==> config.mk <==
export PLATFORM = asap7
export DESIGN_NAME = hc_serial_rx_flat
export DESIGN_NICKNAME = d
export VERILOG_FILES = /design/src/rtl/hc_serial_rx_pkg.sv /design/src/rtl/hc_serial_rx_if.sv /design/src/rtl/hc_sync_fifo.sv /design/src/rtl/hc_serial_rx.sv /design/src/flat_wrapper.sv
export SDC_FILE = /design/constraint.sdc
export NUM_CORES = 1
export LEC_CHECK = 0
export BUFFER_PORTS_ARGS = -buffer_cell BUFx2_ASAP7_75t_R
export CORE_AREA = 0.8 0.8 15.6 15.8
export CORNER = BC
export DETAILED_ROUTE_END_ITERATION = 10
export DIE_AREA = 0 0 16.4 16.6
export GPL_TIMING_DRIVEN = 0
export SYNTH_ARGS = -nofsm -noshare
export SYNTH_HDL_FRONTEND = slang
export SYNTH_HIERARCHICAL = 1
export SYNTH_MINIMUM_KEEP_SIZE = 0
export SYNTH_SLANG_ARGS = --single-unit
==> constraint.sdc <==
# times in ps, capacitances in fF
create_clock -name i_clk -period 555 [get_ports i_clk]
set_input_delay 55.5 -clock i_clk [delete_from_list [all_inputs] [get_ports i_clk]]
set_output_delay 55.5 -clock i_clk [all_outputs]
set_load 0.5 [all_outputs]
==> src/rtl/hc_serial_rx_pkg.sv <==
// hc_pkg: shared definitions for the Hamming serial receive path.
//   - codeword position indices (c1=p1, c2=p2, c3=d1, c4=p4, c5=d2, c6=d3, c7=d4)
//   - hc_cw_w(): codeword width (8 with overall parity c0, 7 without)
//   - hc_entry_t: one decoded output entry {data, err, dbl}
//   - hc_syndrome(): {s4,s2,s1} over a codeword indexed by position
package hc_pkg;

  localparam int unsigned P1 = 1;
  localparam int unsigned P2 = 2;
  localparam int unsigned D1 = 3;
  localparam int unsigned P4 = 4;
  localparam int unsigned D2 = 5;
  localparam int unsigned D3 = 6;
  localparam int unsigned D4 = 7;

  typedef struct packed {
    logic [3:0] data;
    logic       err;
    logic       dbl;
  } hc_entry_t;

  function automatic int unsigned hc_cw_w(input int unsigned secded);
    return (secded != 0) ? 8 : 7;
  endfunction

  function automatic logic [2:0] hc_syndrome(input logic [7:0] cw);
    hc_syndrome = {cw[P4] ^ cw[D2] ^ cw[D3] ^ cw[D4],
                   cw[P2] ^ cw[D1] ^ cw[D3] ^ cw[D4],
                   cw[P1] ^ cw[D1] ^ cw[D2] ^ cw[D4]};
  endfunction

endpackage

==> src/rtl/hc_serial_rx_if.sv <==
// hc_serial_rx_if: serial input and decoded-nibble output handshake of hc_serial_rx.
//   i_bit/i_bit_vld/i_sync : serial codeword bits, first-bit marker
//   o_data/o_err_flag/o_dbl_err/o_vld, i_rdy : valid/ready stream of decoded entries
//   slave  : receiver side (the decoder)
//   master : line driver and nibble consumer side
interface hc_serial_rx_if;
  logic       i_bit;
  logic       i_bit_vld;
  logic       i_sync;
  logic [3:0] o_data;
  logic       o_err_flag;
  logic       o_dbl_err;
  logic       o_vld;
  logic       i_rdy;

  modport slave (
    input  i_bit, i_bit_vld, i_sync, i_rdy,
    output o_data, o_err_flag, o_dbl_err, o_vld
  );

  modport master (
    output i_bit, i_bit_vld, i_sync, i_rdy,
    input  o_data, o_err_flag, o_dbl_err, o_vld
  );
endinterface

==> src/rtl/hc_sync_fifo.sv <==
// hc_sync_fifo: synchronous FIFO of DEPTH entries of type T (DEPTH power of 2, >= 2).
//   clk_i, rst_i   : clock, asynchronous active-high reset
//   wr_en_i/wr_data_i : push request; accepted when not full or when a pop happens the same cycle
//   rd_en_i        : pop the head (ignored when empty)
//   rd_data_o      : head entry, all zeros when empty
//   full_o/empty_o : occupancy flags
module hc_sync_fifo #(
  parameter int unsigned DEPTH = 4,
  parameter type         T     = logic [7:0]
) (
  input  logic clk_i,
  input  logic rst_i,
  input  logic wr_en_i,
  input  T     wr_data_i,
  input  logic rd_en_i,
  output T     rd_data_o,
  output logic full_o,
  output logic empty_o
);

  localparam int unsigned AW = $clog2(DEPTH);

  T              mem_q [DEPTH];
  logic [AW-1:0] wr_ptr_q, rd_ptr_q;
  logic [AW:0]   cnt_q;
  logic          do_wr, do_rd;

  always_comb begin
    full_o    = (cnt_q == (AW+1)'(DEPTH));
    empty_o   = (cnt_q == '0);
    do_rd     = rd_en_i && !empty_o;
    do_wr     = wr_en_i && (!full_o || do_rd);
    rd_data_o = empty_o ? '0 : mem_q[rd_ptr_q];
  end

  always_ff @(posedge clk_i or posedge rst_i) begin
    if (rst_i) begin
      wr_ptr_q <= '0;
      rd_ptr_q <= '0;
      cnt_q    <= '0;
    end else begin
      if (do_wr) wr_ptr_q <= wr_ptr_q + AW'(1);
      if (do_rd) rd_ptr_q <= rd_ptr_q + AW'(1);
      if (do_wr && !do_rd)      cnt_q <= cnt_q + (AW+1)'(1);
      else if (do_rd && !do_wr) cnt_q <= cnt_q - (AW+1)'(1);
    end
  end

  always_ff @(posedge clk_i) begin
    if (do_wr) mem_q[wr_ptr_q] <= wr_data_i;
  end

endmodule

==> src/rtl/hc_serial_rx.sv <==
// hc_serial_rx: bit-serial Hamming(7,4) / SECDED(8,4) receiver.
//   i_clk, i_rst   : clock, asynchronous active-high reset
//   bus (slave)    : serial bits in (i_bit, i_bit_vld, i_sync), decoded stream out
//                    (o_data, o_err_flag, o_dbl_err, o_vld, i_rdy)
//   o_ovf          : sticky, a decoded word was dropped on a full FIFO
//   o_corr_cnt     : saturating count of corrected words
//   o_uncorr_cnt   : saturating count of uncorrectable words
//   i_clr_cnt      : synchronous clear of both counters and o_ovf
// Path: deserializer -> codeword register -> decode (comb) -> FIFO write.
module hc_serial_rx
  import hc_pkg::*;
#(
  parameter int unsigned SECDED = 1,
  parameter int unsigned DEPTH  = 4,
  parameter int unsigned CNT_W  = 16
) (
  input  logic             i_clk,
  input  logic             i_rst,
  hc_serial_rx_if.slave    bus,
  output logic             o_ovf,
  output logic [CNT_W-1:0] o_corr_cnt,
  output logic [CNT_W-1:0] o_uncorr_cnt,
  input  logic             i_clr_cnt
);

  localparam int unsigned CW_W  = hc_cw_w(SECDED);
  // Position of the first serial bit: c0 with SECDED, c1 without.
  localparam int unsigned FIRST = (SECDED != 0) ? 0 : 1;

  logic [2:0]       bcnt_q, bcnt_d, idx;
  logic [7:0]       word_q, word_d;
  logic [7:0]       cw_q, cw_d;
  logic             cw_vld_q, cw_vld_d;
  logic [2:0]       syn;
  logic             par;
  logic [7:0]       fixed;
  hc_entry_t        entry, head;
  logic             fifo_full, fifo_empty, pop;
  logic             ovf_q, ovf_d;
  logic [CNT_W-1:0] corr_q, corr_d, unc_q, unc_d;

  // Deserializer: bits land directly at their codeword position; the
  // completed word is handed to the decode register with no bubble.
  always_comb begin
    bcnt_d   = bcnt_q;
    word_d   = word_q;
    cw_d     = cw_q;
    cw_vld_d = 1'b0;
    idx      = bus.i_sync ? '0 : bcnt_q;
    if (bus.i_bit_vld) begin
      if (bus.i_sync) word_d = '0;
      word_d[idx + 3'(FIRST)] = bus.i_bit;
      if (idx == 3'(CW_W - 1)) begin
        cw_d     = word_d;
        cw_vld_d = 1'b1;
        bcnt_d   = '0;
        word_d   = '0;
      end else begin
        bcnt_d = idx + 3'd1;
      end
    end
  end

  // Decode: with SECDED an odd overall parity means a single error at
  // position syn (syn=0 is c0 itself); even parity with syn!=0 is a double.
  always_comb begin
    syn   = hc_syndrome(cw_q);
    par   = ^cw_q;
    fixed = cw_q;
    entry = '0;
    if (SECDED != 0) begin
      if (par) begin
        fixed[syn] = ~fixed[syn];
        entry.err  = 1'b1;
      end else if (syn != '0) begin
        entry.dbl  = 1'b1;
      end
    end else if (syn != '0) begin
      fixed[syn] = ~fixed[syn];
      entry.err  = 1'b1;
    end
    entry.data = {fixed[D4], fixed[D3], fixed[D2], fixed[D1]};
  end

  assign pop = !fifo_empty && bus.i_rdy;

  always_comb begin
    ovf_d  = ovf_q;
    corr_d = corr_q;
    unc_d  = unc_q;
    if (i_clr_cnt) begin
      ovf_d  = 1'b0;
      corr_d = '0;
      unc_d  = '0;
    end else if (cw_vld_q) begin
      if (fifo_full && !pop)               ovf_d  = 1'b1;
      if (entry.err && (corr_q != '1))     corr_d = corr_q + CNT_W'(1);
      if (entry.dbl && (unc_q != '1))      unc_d  = unc_q + CNT_W'(1);
    end
  end

  always_ff @(posedge i_clk or posedge i_rst) begin
    if (i_rst) begin
      bcnt_q   <= '0;
      word_q   <= '0;
      cw_q     <= '0;
      cw_vld_q <= 1'b0;
      ovf_q    <= 1'b0;
      corr_q   <= '0;
      unc_q    <= '0;
    end else begin
      bcnt_q   <= bcnt_d;
      word_q   <= word_d;
      cw_q     <= cw_d;
      cw_vld_q <= cw_vld_d;
      ovf_q    <= ovf_d;
      corr_q   <= corr_d;
      unc_q    <= unc_d;
    end
  end

  hc_sync_fifo #(
    .DEPTH (DEPTH),
    .T     (hc_entry_t)
  ) u_fifo (
    .clk_i     (i_clk),
    .rst_i     (i_rst),
    .wr_en_i   (cw_vld_q),
    .wr_data_i (entry),
    .rd_en_i   (pop),
    .rd_data_o (head),
    .full_o    (fifo_full),
    .empty_o   (fifo_empty)
  );

  assign bus.o_data     = head.data;
  assign bus.o_err_flag = head.err;
  assign bus.o_dbl_err  = head.dbl;
  assign bus.o_vld      = !fifo_empty;
  assign o_ovf          = ovf_q;
  assign o_corr_cnt     = corr_q;
  assign o_uncorr_cnt   = unc_q;

endmodule
==> src/flat_wrapper.sv <==
// flat-port wrapper written by rule: the top's interface ports become plain ports
module hc_serial_rx_flat import hc_pkg::*;
#(
  parameter int unsigned SECDED = 1,
  parameter int unsigned DEPTH  = 4,
  parameter int unsigned CNT_W  = 16
)
  (i_clk, i_rst, o_ovf, o_corr_cnt, o_uncorr_cnt, i_clr_cnt, bus_i_bit, bus_i_bit_vld, bus_i_sync, bus_i_rdy, bus_o_data, bus_o_err_flag, bus_o_dbl_err, bus_o_vld);
  hc_serial_rx_if bus_i ();
  input  logic i_clk;
  input  logic i_rst;
  output logic o_ovf;
  output logic [CNT_W-1:0] o_corr_cnt;
  output logic [CNT_W-1:0] o_uncorr_cnt;
  input  logic i_clr_cnt;
  input wire logic [$bits(bus_i.i_bit)-1:0] bus_i_bit;
  input wire logic [$bits(bus_i.i_bit_vld)-1:0] bus_i_bit_vld;
  input wire logic [$bits(bus_i.i_sync)-1:0] bus_i_sync;
  input wire logic [$bits(bus_i.i_rdy)-1:0] bus_i_rdy;
  output wire logic [$bits(bus_i.o_data)-1:0] bus_o_data;
  output wire logic [$bits(bus_i.o_err_flag)-1:0] bus_o_err_flag;
  output wire logic [$bits(bus_i.o_dbl_err)-1:0] bus_o_dbl_err;
  output wire logic [$bits(bus_i.o_vld)-1:0] bus_o_vld;
  assign bus_i.i_bit = bus_i_bit;
  assign bus_i.i_bit_vld = bus_i_bit_vld;
  assign bus_i.i_sync = bus_i_sync;
  assign bus_i.i_rdy = bus_i_rdy;
  assign bus_o_data = bus_i.o_data;
  assign bus_o_err_flag = bus_i.o_err_flag;
  assign bus_o_dbl_err = bus_i.o_dbl_err;
  assign bus_o_vld = bus_i.o_vld;
  hc_serial_rx #(.SECDED(SECDED), .DEPTH(DEPTH), .CNT_W(CNT_W)) u_core (.i_clk(i_clk), .i_rst(i_rst), .bus(bus_i), .o_ovf(o_ovf), .o_corr_cnt(o_corr_cnt), .o_uncorr_cnt(o_uncorr_cnt), .i_clr_cnt(i_clr_cnt));
endmodule
==> flow_metrics.tcl, run 1 <==
set metrics [dict create \
    nNetsFinal 631 \
    crit_path_max_fanout 10 \
    ir_drop_v 0.00385 \
    ctsHoldBuffers 0 \
    period_minus_slack_ps 276 \
    drt.antenna.violating_nets 0 \
    multi_input_area_um2 33.1 \
    root_buffer "BUFx4" \
    ioPinCount 47 \
    worstRegToRegCells 12 \
    diodes 0 \
    synth_area_um2 68.4 \
    syn_inst 510 \
    grt_max_degree 21 \
    fin_crit_sh_pct 49.7 \
    end_kind "flip-flop" \
    worst_slew_pin_slew_ps 113 \
    die_h_um 16.6 \
    critical_path_class "reg -> reg" \
    design_area_um2 79.3 \
    place_congestion 0.542 \
    hold_viol_final 0 \
    place_ws_ps 279 \
    start_util_pct 31.2 \
    synth_area_per_cell_um2 0.134 \
    ys_top_cells_by_area "DFFASRHQNx1 (33%), DFFHQNx1 (10%), NAND2x1 (5.0%)" \
    drt_iter0_drc 114 \
    synth-async-reset-ratio_pct 71.1 \
    dr_wl_m4_um 85 \
    setup_viol 0 \
    maxSlewViolCount 0 \
    synth_top_area_share_pct 32.7 \
    slew_headroom_pct 64.7 \
    holdWs_ps 15.4 \
    core-area_um2 219 \
    final_cells 739 \
    fmax_mhz 3620 \
    grt_util_all_layers_pct 5.94 \
    rows 55 \
    syn_to_final_growth_pct 16.1 \
    yosys_warnings 34 \
    post_dp_cell_area_um2 77.8 \
    yosysMostFrequentCell "INVx1" \
    setup_ws_ps 279 \
    tritoncts "built" \
    setup_tns_ps 0 \
    post-route-drc-count 0 \
    p_leak_nw 43.5 \
    regArea_um2 29.4 \
    holdCritPathClass "in -> async" \
    wl_per_cell_um 1.72 \
    rsz0062_at_grt "false" \
    wl_m2_um 506 \
    clock_path_buffers 2 \
    status "completed" \
    power_density_mw_per_mm2 12300 \
    clock_latency_ps 48 \
    cp.required_ps 595 \
    grt_first_pass_wirelength_um 2120 \
    fp.dieW_um 16.4 \
    cp-start-kind "flip-flop" \
    post-cts-setup-buffers 0 \
    ys_types 33 \
    ys_seq_elements 83 \
    io_buffers 44 \
    htree_levels 3 \
    r2r_end "u_core/u_fifo/mem_q[3][5]$_DFFE_PP_" \
    yosys.area.top_type "DFFASRHQNx1" \
    fp.dieArea_um2 272 \
    place_inst 723 \
    grt_overflow 0 \
    viasPerCell 6.49 \
    reg2reg_setup_slack_ps 279 \
    synth_top_cells_by_count "INVx1 (76), DFFASRHQNx1 (59), NAND2x1 (39)" \
    clkTransAtPathRegs_ps 19 \
    fillCellCount 1078 \
    skew_ps 3.04 \
    arrival_ps 316 \
    wl_um 1270 \
    drive_gt1_share_pct 29.7 \
    vias 4793 \
    firstDrtPassIters 3 \
    cts_num_sinks 83 \
    r2r-start "u_core/u_fifo/cnt_q[0]$_DFFE_PP0P_" \
    cts_buffers 9 \
    yosysSeqAreaShare_pct 43.0 \
    hpwlAfterDp_um 965 \
    cts_resized 0 \
    ys.flop_type "DFFASRHQNx1" \
    wl_m3_um 646 \
    drv_cap 0 \
    grt_pass1_vias 4496 \
]
==> sequential cells by signal, indices dropped and copies added, names as in the netlist <==
register / count
u_core/bcnt_q: 3
u_core/cw_q: 8
u_core/cw_vld_q: 1
u_core/o_corr_cnt: 16
u_core/o_ovf: 1
u_core/o_uncorr_cnt: 16
u_core/u_fifo/cnt_q: 3
u_core/u_fifo/mem_q: 24
u_core/u_fifo/rd_ptr_q: 2
u_core/u_fifo/wr_ptr_q: 2
u_core/word_q: 7
==> final cells by class <==
class / count / area share, %
inverters: 76 / 4.19
plain buffers: 27 / 3.14
well taps: 110 / 4.04
multi-input cells: 322 / 41.7
repair buffers: 46 / 4.71
clock buffers: 11 / 1.45
flip-flops and latches: 83 / 37.0
tie cells: 59 / 3.25
clock inverters: 5 / 0.496
==> critical path, stage by stage (launching register included) <==
cell and delay [ps]:
DFFASRHQNx1 59, AND2x2 26, NAND2x1 26, INVx1 10
INVx1 10, AND2x2 18, BUFx6f 15, OR2x6 18
OA211x2 20, BUFx6f 15, BUFx12f 15, AND3x1 18
AO21x2 12
==> cells in the final DEF, fill, tap and decap left out <==
cell type,instances
AND2x2,18
AND3x1,37
AND3x2,1
AND4x1,2
AO21x1,33
AO21x2,3
AO32x1,3
AOI211x1,2
AOI21x1,17
BUFx12f,3
BUFx2,61
BUFx3,5
BUFx4,9
BUFx4f,1
BUFx5,2
BUFx6f,3
DFFASRHQNx1,59
DFFHQNx1,24
INVx1,76
INVx3,4
INVx5,1
NAND2x1,39
NOR2x1,13
NOR3x1,2
OA211x2,20
OA21x2,27
OAI21x1,21
OAI22x1,4
OR2x2,7
OR2x6,1
OR3x1,31
OR4x1,11
OR5x1,8
TIEHIx1,59
XNOR2x1,1
XNOR2x2,14
XOR2x2,7
==> cell families (layout without fill, tap and decap cells) <==
| logic type | after synthesis | count (layout) | synth area share (%) |
|---|---|---|---|
| xor+xnor | 22 | 22 | 5.18 |
| other cells | 2 | 59 | 0.128 |
| compound gates | 130 | 130 | 20.5 |
| flops | 83 | 83 | 43.0 |
| simple gates | 170 | 170 | 22.7 |
| buf+inv | 103 | 165 | 8.51 |
==> worst max path at each step <==
stage | startpoint | to | cells past startpoint
floorplan | u_core/u_fifo/cnt_q[0]$_DFFE_PP0P_ | u_core/u_fifo/mem_q[3][3]$_DFFE_PP_ | 12
global placement | u_core/u_fifo/cnt_q[0]$_DFFE_PP0P_ | u_core/u_fifo/mem_q[3][4]$_DFFE_PP_ | 12
detailed placement | u_core/u_fifo/cnt_q[0]$_DFFE_PP0P_ | u_core/u_fifo/mem_q[3][5]$_DFFE_PP_ | 12
CTS | u_core/u_fifo/cnt_q[0]$_DFFE_PP0P_ | u_core/u_fifo/mem_q[3][5]$_DFFE_PP_ | 12
global route | u_core/u_fifo/cnt_q[0]$_DFFE_PP0P_ | u_core/u_fifo/mem_q[3][5]$_DFFE_PP_ | 12
finish | u_core/u_fifo/cnt_q[0]$_DFFE_PP0P_ | u_core/u_fifo/mem_q[3][5]$_DFFE_PP_ | 12
==> power by group <==
| part | switching (W) | internal, W |
|---|---|---|
| Clock | 0.0000809 | 0.0000545 |
| Combinational | 0.000296 | 0.000248 |
| Sequential | 0.0000420 | 0.000258 |
| Total | 0.000419 | 0.000560 |
==> per-stage QoR <==
step	total power [W]	utilization [%]
6_report	0.000979	36.2
5_1_grt	0.00102	36.2
4_1_cts	0.000982	36.2
3_5_place_dp	0.000848	35.5
3_3_place_gp	0.000842	35.3
2_1_floorplan	0.000784	-
==> routing by layer <==
layer	up-vias	global-route usage, %	share of wire (%)
M7	-	0	0
M6	0	0	0
M5	0	1.60	2.7
M4	39	2.48	6.7
M3	167	11.7	51
M2	2709	13.4	40
M1	1878	-	-
Note: power is estimated with default switching activity, not from simulation.
==> run 2: changes to the inputs <==
Clock period 555 ps to 270 ps, I/O delays scaled along.
==> run 2 against run 1 <==
Worst hold slack got worse by 11 ps; die area is the same; non-clock buffer count is 7 higher; cell count is 0.95% higher; first-iteration DRC count shrank 5.3%; via count up 0.83%; sequential power up 110%; routed wire length increased by 0.16%; critical path depth is 6 lower; core utilization grew 0.27 points; clock power increased by 110%; critical endpoint is now u_core/o_uncorr_cnt[15]$_DFFE_PP0P_; largest cell class unchanged; highest routed layer unchanged.
==> flow_metrics.tcl, run 2 (synthesized netlist as in run 1, its figures left out) <==
set metrics [dict create \
    status "completed" \
    worst_slew_pin_slew_ps 113 \
    grt_pass1_vias 4529 \
    grt_util_all_layers_pct 5.96 \
    cp-start-kind "flip-flop" \
    crit_path_max_fanout 4 \
    diodes 0 \
    wl_um 1280 \
    rsz0062_at_grt "false" \
    clock_latency_ps 48 \
    wl_m3_um 650 \
    rows 55 \
    syn_to_final_growth_pct 16.9 \
    largest_reg_flops 24 \
    final_cell_mix "INVx1 (76), BUFx2 (67), DFFASRHQNx1 (59), TIEHIx1 (59), NAND2x1 (38)" \
    holdCritPathClass "in -> reg" \
    grt_first_pass_wirelength_um 2130 \
    critical_path_class "reg -> reg" \
    grt_overflow 0 \
    clock_path_buffers 2 \
    end_kind "flip-flop" \
    hold_path_depth 3 \
    hold_viol_final 0 \
    fp.dieArea_um2 272 \
    design_area_um2 79.9 \
    p_leak_nw 43.9 \
    start_util_pct 31.2 \
    wl_per_cell_um 1.71 \
    setup_tns_ps 0 \
    fin_crit_sh_pct 97.5 \
    setup_viol 0 \
    viasPerCell 6.48 \
    largest_register "u_core/u_fifo/mem_q" \
    io_buffers 44 \
    fmax_mhz 3800 \
    clkTransAtPathRegs_ps 19 \
    skew_ps 3.13 \
    dr_wl_m4_um 81 \
    cts_num_sinks 83 \
    tritoncts "built" \
    period_minus_slack_ps 263 \
    cp.required_ps 305 \
    total_power_w 0.00202 \
    root_buffer "BUFx4" \
    layout_commonest_cell "INVx1" \
    ir_drop_v 0.00786 \
    drive_gt1_share_pct 30.7 \
    vias 4833 \
    drt_iter0_drc 108 \
    post_dp_cell_area_um2 77.8 \
    grt_max_degree 21 \
    core-area_um2 219 \
    htree_levels 3 \
    place_congestion 0.542 \
    cts_buffers 9 \
    hpwlAfterDp_um 965 \
    drv_cap 0 \
    slew_headroom_pct 64.7 \
    ioPinCount 47 \
    worstRegToRegCells 6 \
    nNetsFinal 638 \
    post-route-drc-count 0 \
    wl_m2_um 511 \
    fp.dieW_um 16.4 \
    maxSlewViolCount 0 \
    arrival_ps 298 \
    firstDrtPassIters 4 \
    die_h_um 16.6 \
    drt.antenna.violating_nets 0 \
    power_density_mw_per_mm2 25200 \
]
[run 2: area by class of cell]
type,count,area [um^2]
fill,1080,139
multi-input combinational,322,33.1
sequential,83,29.4
timing repair buffer,53,4.26
inverter,76,3.32
tap,110,3.21
tie,59,2.58
buffer,27,2.49
clock buffer,11,1.15
clock inverter,5,0.394
[run 2: final timing paths]
path	startpoint	end	slack [ps]
min reg2reg	u_core/word_q[4]$_DFFE_PP0P_	u_core/word_q[4]$_DFFE_PP0P_	38
min in group asynchronous	i_rst	u_core/u_fifo/wr_ptr_q[1]$_DFFE_PP0P_	11
max in group asynchronous	i_rst	u_core/word_q[1]$_DFFE_PP0P_	169
max	u_core/o_uncorr_cnt[1]$_DFFE_PP0P_	u_core/o_uncorr_cnt[15]$_DFFE_PP0P_	7
min	i_clr_cnt	u_core/o_ovf$_DFFE_PP0P_	5
max reg2reg	u_core/o_uncorr_cnt[1]$_DFFE_PP0P_	u_core/o_uncorr_cnt[15]$_DFFE_PP0P_	7
[run 2: power by group]
group          internal [W]  leakage (nW)  switching [W]
Clock              0.000112          1.16       0.000166
Sequential         0.000531          9.69      0.0000841
Combinational      0.000512          33.1       0.000610
[run 2: critical path, cell delays in order (launching register included)]
cell         delay, ps
DFFASRHQNx1         51
OR5x1               43
OR5x1               46
OR4x1               37
OR4x1               35
OR3x1               26
AOI21x1             10
[run 2: through the flow]
step / utilization [%] / hold WS, ps / std cells / setup slack, ps
after floorplan: - / 24.4 / 567 / 12.0
after global placement: 35.3 / 37.1 / 721 / -6.04
after detailed placement: 35.5 / 37.6 / 723 / -6.42
after CTS: 36.5 / 1.01 / 745 / 7.91
after global routing: 36.5 / 2.22 / 746 / 0.199
final: 36.5 / 4.65 / 746 / 6.81
[run 2: what timing repair did]
action                                  CTS  global route
gates resized for setup                   1             0
endpoints found under the setup margin    3             0
setup buffers                             1             0
hold buffers                              5             1
hold endpoints to repair                 12             1
[run 2: routing by layer]
layer / up-vias / share of wire (%) / GRT usage (%)
M7: - / 0 / 0
M1: 1892 / - / -
M4: 39 / 6.4 / 2.37
M2: 2730 / 40 / 13.5
M6: 0 / 0 / 0
M3: 172 / 51 / 11.7
M5: 0 / 2.5 / 1.60
==> run 3: changes to the inputs <==
Settings changed: CORE_AREA 0.8 0.8 15.6 15.8 to 0.8 0.8 17.3 14.2, DIE_AREA 0 0 16.4 16.6 to 0 0 18.1 15.
Clock period 270 ps to 280 ps, I/O delays scaled along.
==> run 3 against run 2 <==
Clock skew rose by 0.64 ps; final area fell by 0.36%; worst hold slack got worse by 1.5 ps; sequential share of layout area rose by 0.13 points; critical path depth did not move; routed wire length rose by 0.39%; cell count fell by 1.6%; non-clock buffer count did not move; global-route usage barely moved; worst setup slack improved by 13 ps; sequential power fell by 3%; clock power barely moved.
==> flow_metrics.tcl, run 3 (synthesized netlist as in run 1, its figures left out) <==
set metrics [dict create \
    pwr-share-seq_pct 30.3 \
    firstDrtPassIters 4 \
    cp_slowest_cell "DFFASRHQNx1" \
    wl_per_cell_um 1.74 \
    ir_drop_v 0.00955 \
    end_kind "flip-flop" \
    reg2reg_setup_slack_ps 20 \
    grt_pass1_vias 4592 \
    drive_gt1_share_pct 30.7 \
    cp.required_ps 316 \
    hold_viol_final 0 \
    io_buffers 44 \
    r2r-start "u_core/o_uncorr_cnt[1]$_DFFE_PP0P_" \
    setup_viol 0 \
    diodes 0 \
    largest_reg_flops 24 \
    final_cell_mix "INVx1 (76), BUFx2 (67), DFFASRHQNx1 (59), TIEHIx1 (59), NAND2x1 (38)" \
    r2r_end "u_core/o_uncorr_cnt[15]$_DFFE_PP0P_" \
    crit_path_max_fanout 4 \
    tritoncts "built" \
    viasPerCell 6.66 \
    path_cells "OR5x1 -> OR5x1 -> OR4x1 -> OR4x1 -> OR3x1 -> AOI21x1" \
    hpwlAfterDp_um 973 \
    place_ws_ps 4.32 \
    p_clk_share_pct 14.3 \
    drt.antenna.violating_nets 0 \
    cts_buffers 9 \
    syn_to_final_growth_pct 16.5 \
    worstRegToRegCells 6 \
    worst_path_largest_cell_delay_ps 50 \
    clock_path_buffers 2 \
    fp.dieW_um 18.1 \
    nNetsFinal 638 \
    maxSlewViolCount 0 \
    fillCellCount 1054 \
    fp.dieArea_um2 272 \
    fin_crit_sh_pct 92.8 \
    hold_path_depth 2 \
    arrival_ps 296 \
    multi_input_area_um2 33.1 \
    vias 4886 \
    layout_commonest_cell "INVx1" \
    skew_ps 3.76 \
    holdCritPathClass "in -> reg" \
    setup_tns_ps 0 \
    place_congestion 0.548 \
    power.internal_w 0.00114 \
    start_util_pct 31.4 \
    slew_headroom_pct 58.9 \
    rows 49 \
    largest_register "u_core/u_fifo/mem_q" \
    cp-start-kind "flip-flop" \
    holdWs_ps 3.11 \
    min_to "u_core/cw_q[7]$_DFFE_PP0P_" \
    htree_levels 3 \
    wl_um 1280 \
    pwr-share-comb_pct 55.3 \
    cpLargestDelayFamily "simple AND/OR/NAND/NOR gates" \
    rsz0062_at_grt "false" \
    p_leak_nw 44.1 \
    regArea_um2 29.4 \
    root_buffer "BUFx4" \
    drv_cap 0 \
    cts_num_sinks 83 \
    core-area_um2 218 \
    critical_path_buf_inv_count 0 \
    power_density_mw_per_mm2 24600 \
    grt_first_pass_wirelength_um 2140 \
    clock_latency_ps 48 \
    swShare_pct 42.0 \
    grt_overflow 0 \
    status "completed" \
    p_switching_w 0.000824 \
    drt_iter0_drc 74 \
    grt_util_all_layers_pct 5.98 \
    critical_path_class "reg -> reg" \
    post-route-drc-count 0 \
    setup_ws_ps 20.0 \
    ioPinCount 47 \
    fmax_mhz 3850 \
    hold_start "bus_i_bit" \
    period_minus_slack_ps 260 \
    worst_slew_pin_slew_ps 132 \
    die_h_um 15 \
    fin_util_pct 36.5 \
    grt_max_degree 22 \
    clkTransAtPathRegs_ps 19 \
]
run 3: cell types whose count changed in the layout (fill, tap and decap cells not counted):
cell,before,now
BUFx3,6,7
BUFx12f,3,2
INVx2,0,2
BUFx12,0,1
INVx5,1,0
BUFx10,0,1
INVx3,4,1
run 3: per-stage QoR:
stage,std cells,cell area (um^2),total power [W]
after CTS,731,79.3,0.00196
after global routing,734,79.6,0.00204
final,734,79.6,0.00196
after floorplan,567,70.8,0.00155
after detailed placement,711,77.4,0.00169
after global placement,709,76.9,0.00167
run 3: final cells by class:
class | count | share of cell area [%]
clock inverters | 3 | 0.238
clock buffers | 13 | 1.83
tie cells | 59 | 3.24
inverters | 76 | 4.18
multi-input cells | 322 | 41.6
flip-flops and latches | 83 | 36.9
repair buffers | 53 | 5.29
well taps | 98 | 3.59
plain buffers | 27 | 3.13
run 3: timing repair:
item                                   CTS  global route
setup endpoints to repair                0             3
hold buffers                             4             1
endpoints found under the hold margin   11             1
resized for setup                        0             1
setup buffers                            0             2
run 3: worst reg2reg max path: stages, from the launching register on:
cell         delay [ps]
DFFASRHQNx1          50
OR5x1                43
OR5x1                46
OR4x1                37
OR4x1                35
OR3x1                27
AOI21x1              10
run 3: worst max path at each step:
| stage | startpoint | to | slack, ps | depth (start not counted) |
|---|---|---|---|---|
| after global routing | u_core/u_fifo/cnt_q[1]$_DFFE_PP0P_ | u_core/u_fifo/mem_q[3][4]$_DFFE_PP_ | 11 | 13 |
| after CTS | u_core/u_fifo/cnt_q[0]$_DFFE_PP0P_ | u_core/u_fifo/mem_q[3][5]$_DFFE_PP_ | 6 | 12 |
| after detailed placement | u_core/u_fifo/cnt_q[0]$_DFFE_PP0P_ | u_core/u_fifo/mem_q[3][5]$_DFFE_PP_ | 4 | 12 |
| after global placement | u_core/u_fifo/cnt_q[0]$_DFFE_PP0P_ | u_core/u_fifo/mem_q[3][4]$_DFFE_PP_ | 5 | 12 |
| after floorplan | u_core/u_fifo/cnt_q[0]$_DFFE_PP0P_ | u_core/u_fifo/mem_q[3][3]$_DFFE_PP_ | 22 | 12 |
| final | u_core/o_uncorr_cnt[1]$_DFFE_PP0P_ | u_core/o_uncorr_cnt[15]$_DFFE_PP0P_ | 20 | 6 |
run 3: metal layers:
metal  global-route usage, %  wire (um)  vias to the layer above
M1                         -          -                     1892
M3                      10.9        600                      235
M4                      1.99         89                       43
M5                      1.69         34                        0
M6                         0          0                        0
M7                         0          0                        -
M2                      14.8        555                     2716
run 3: power by group through the flow:
| stage | combinational, W | clock, W | sequential [W] |
|---|---|---|---|
| 6_report | 0.00109 | 0.000281 | 0.000595 |
| 5_1_grt | 0.00114 | 0.000299 | 0.000601 |
| 4_1_cts | 0.00108 | 0.000286 | 0.000597 |
| 3_5_place_dp | 0.00108 | 0 | 0.000610 |
| 3_3_place_gp | 0.00106 | 0 | 0.000608 |
| 2_1_floorplan | 0.000955 | 0 | 0.000599 |
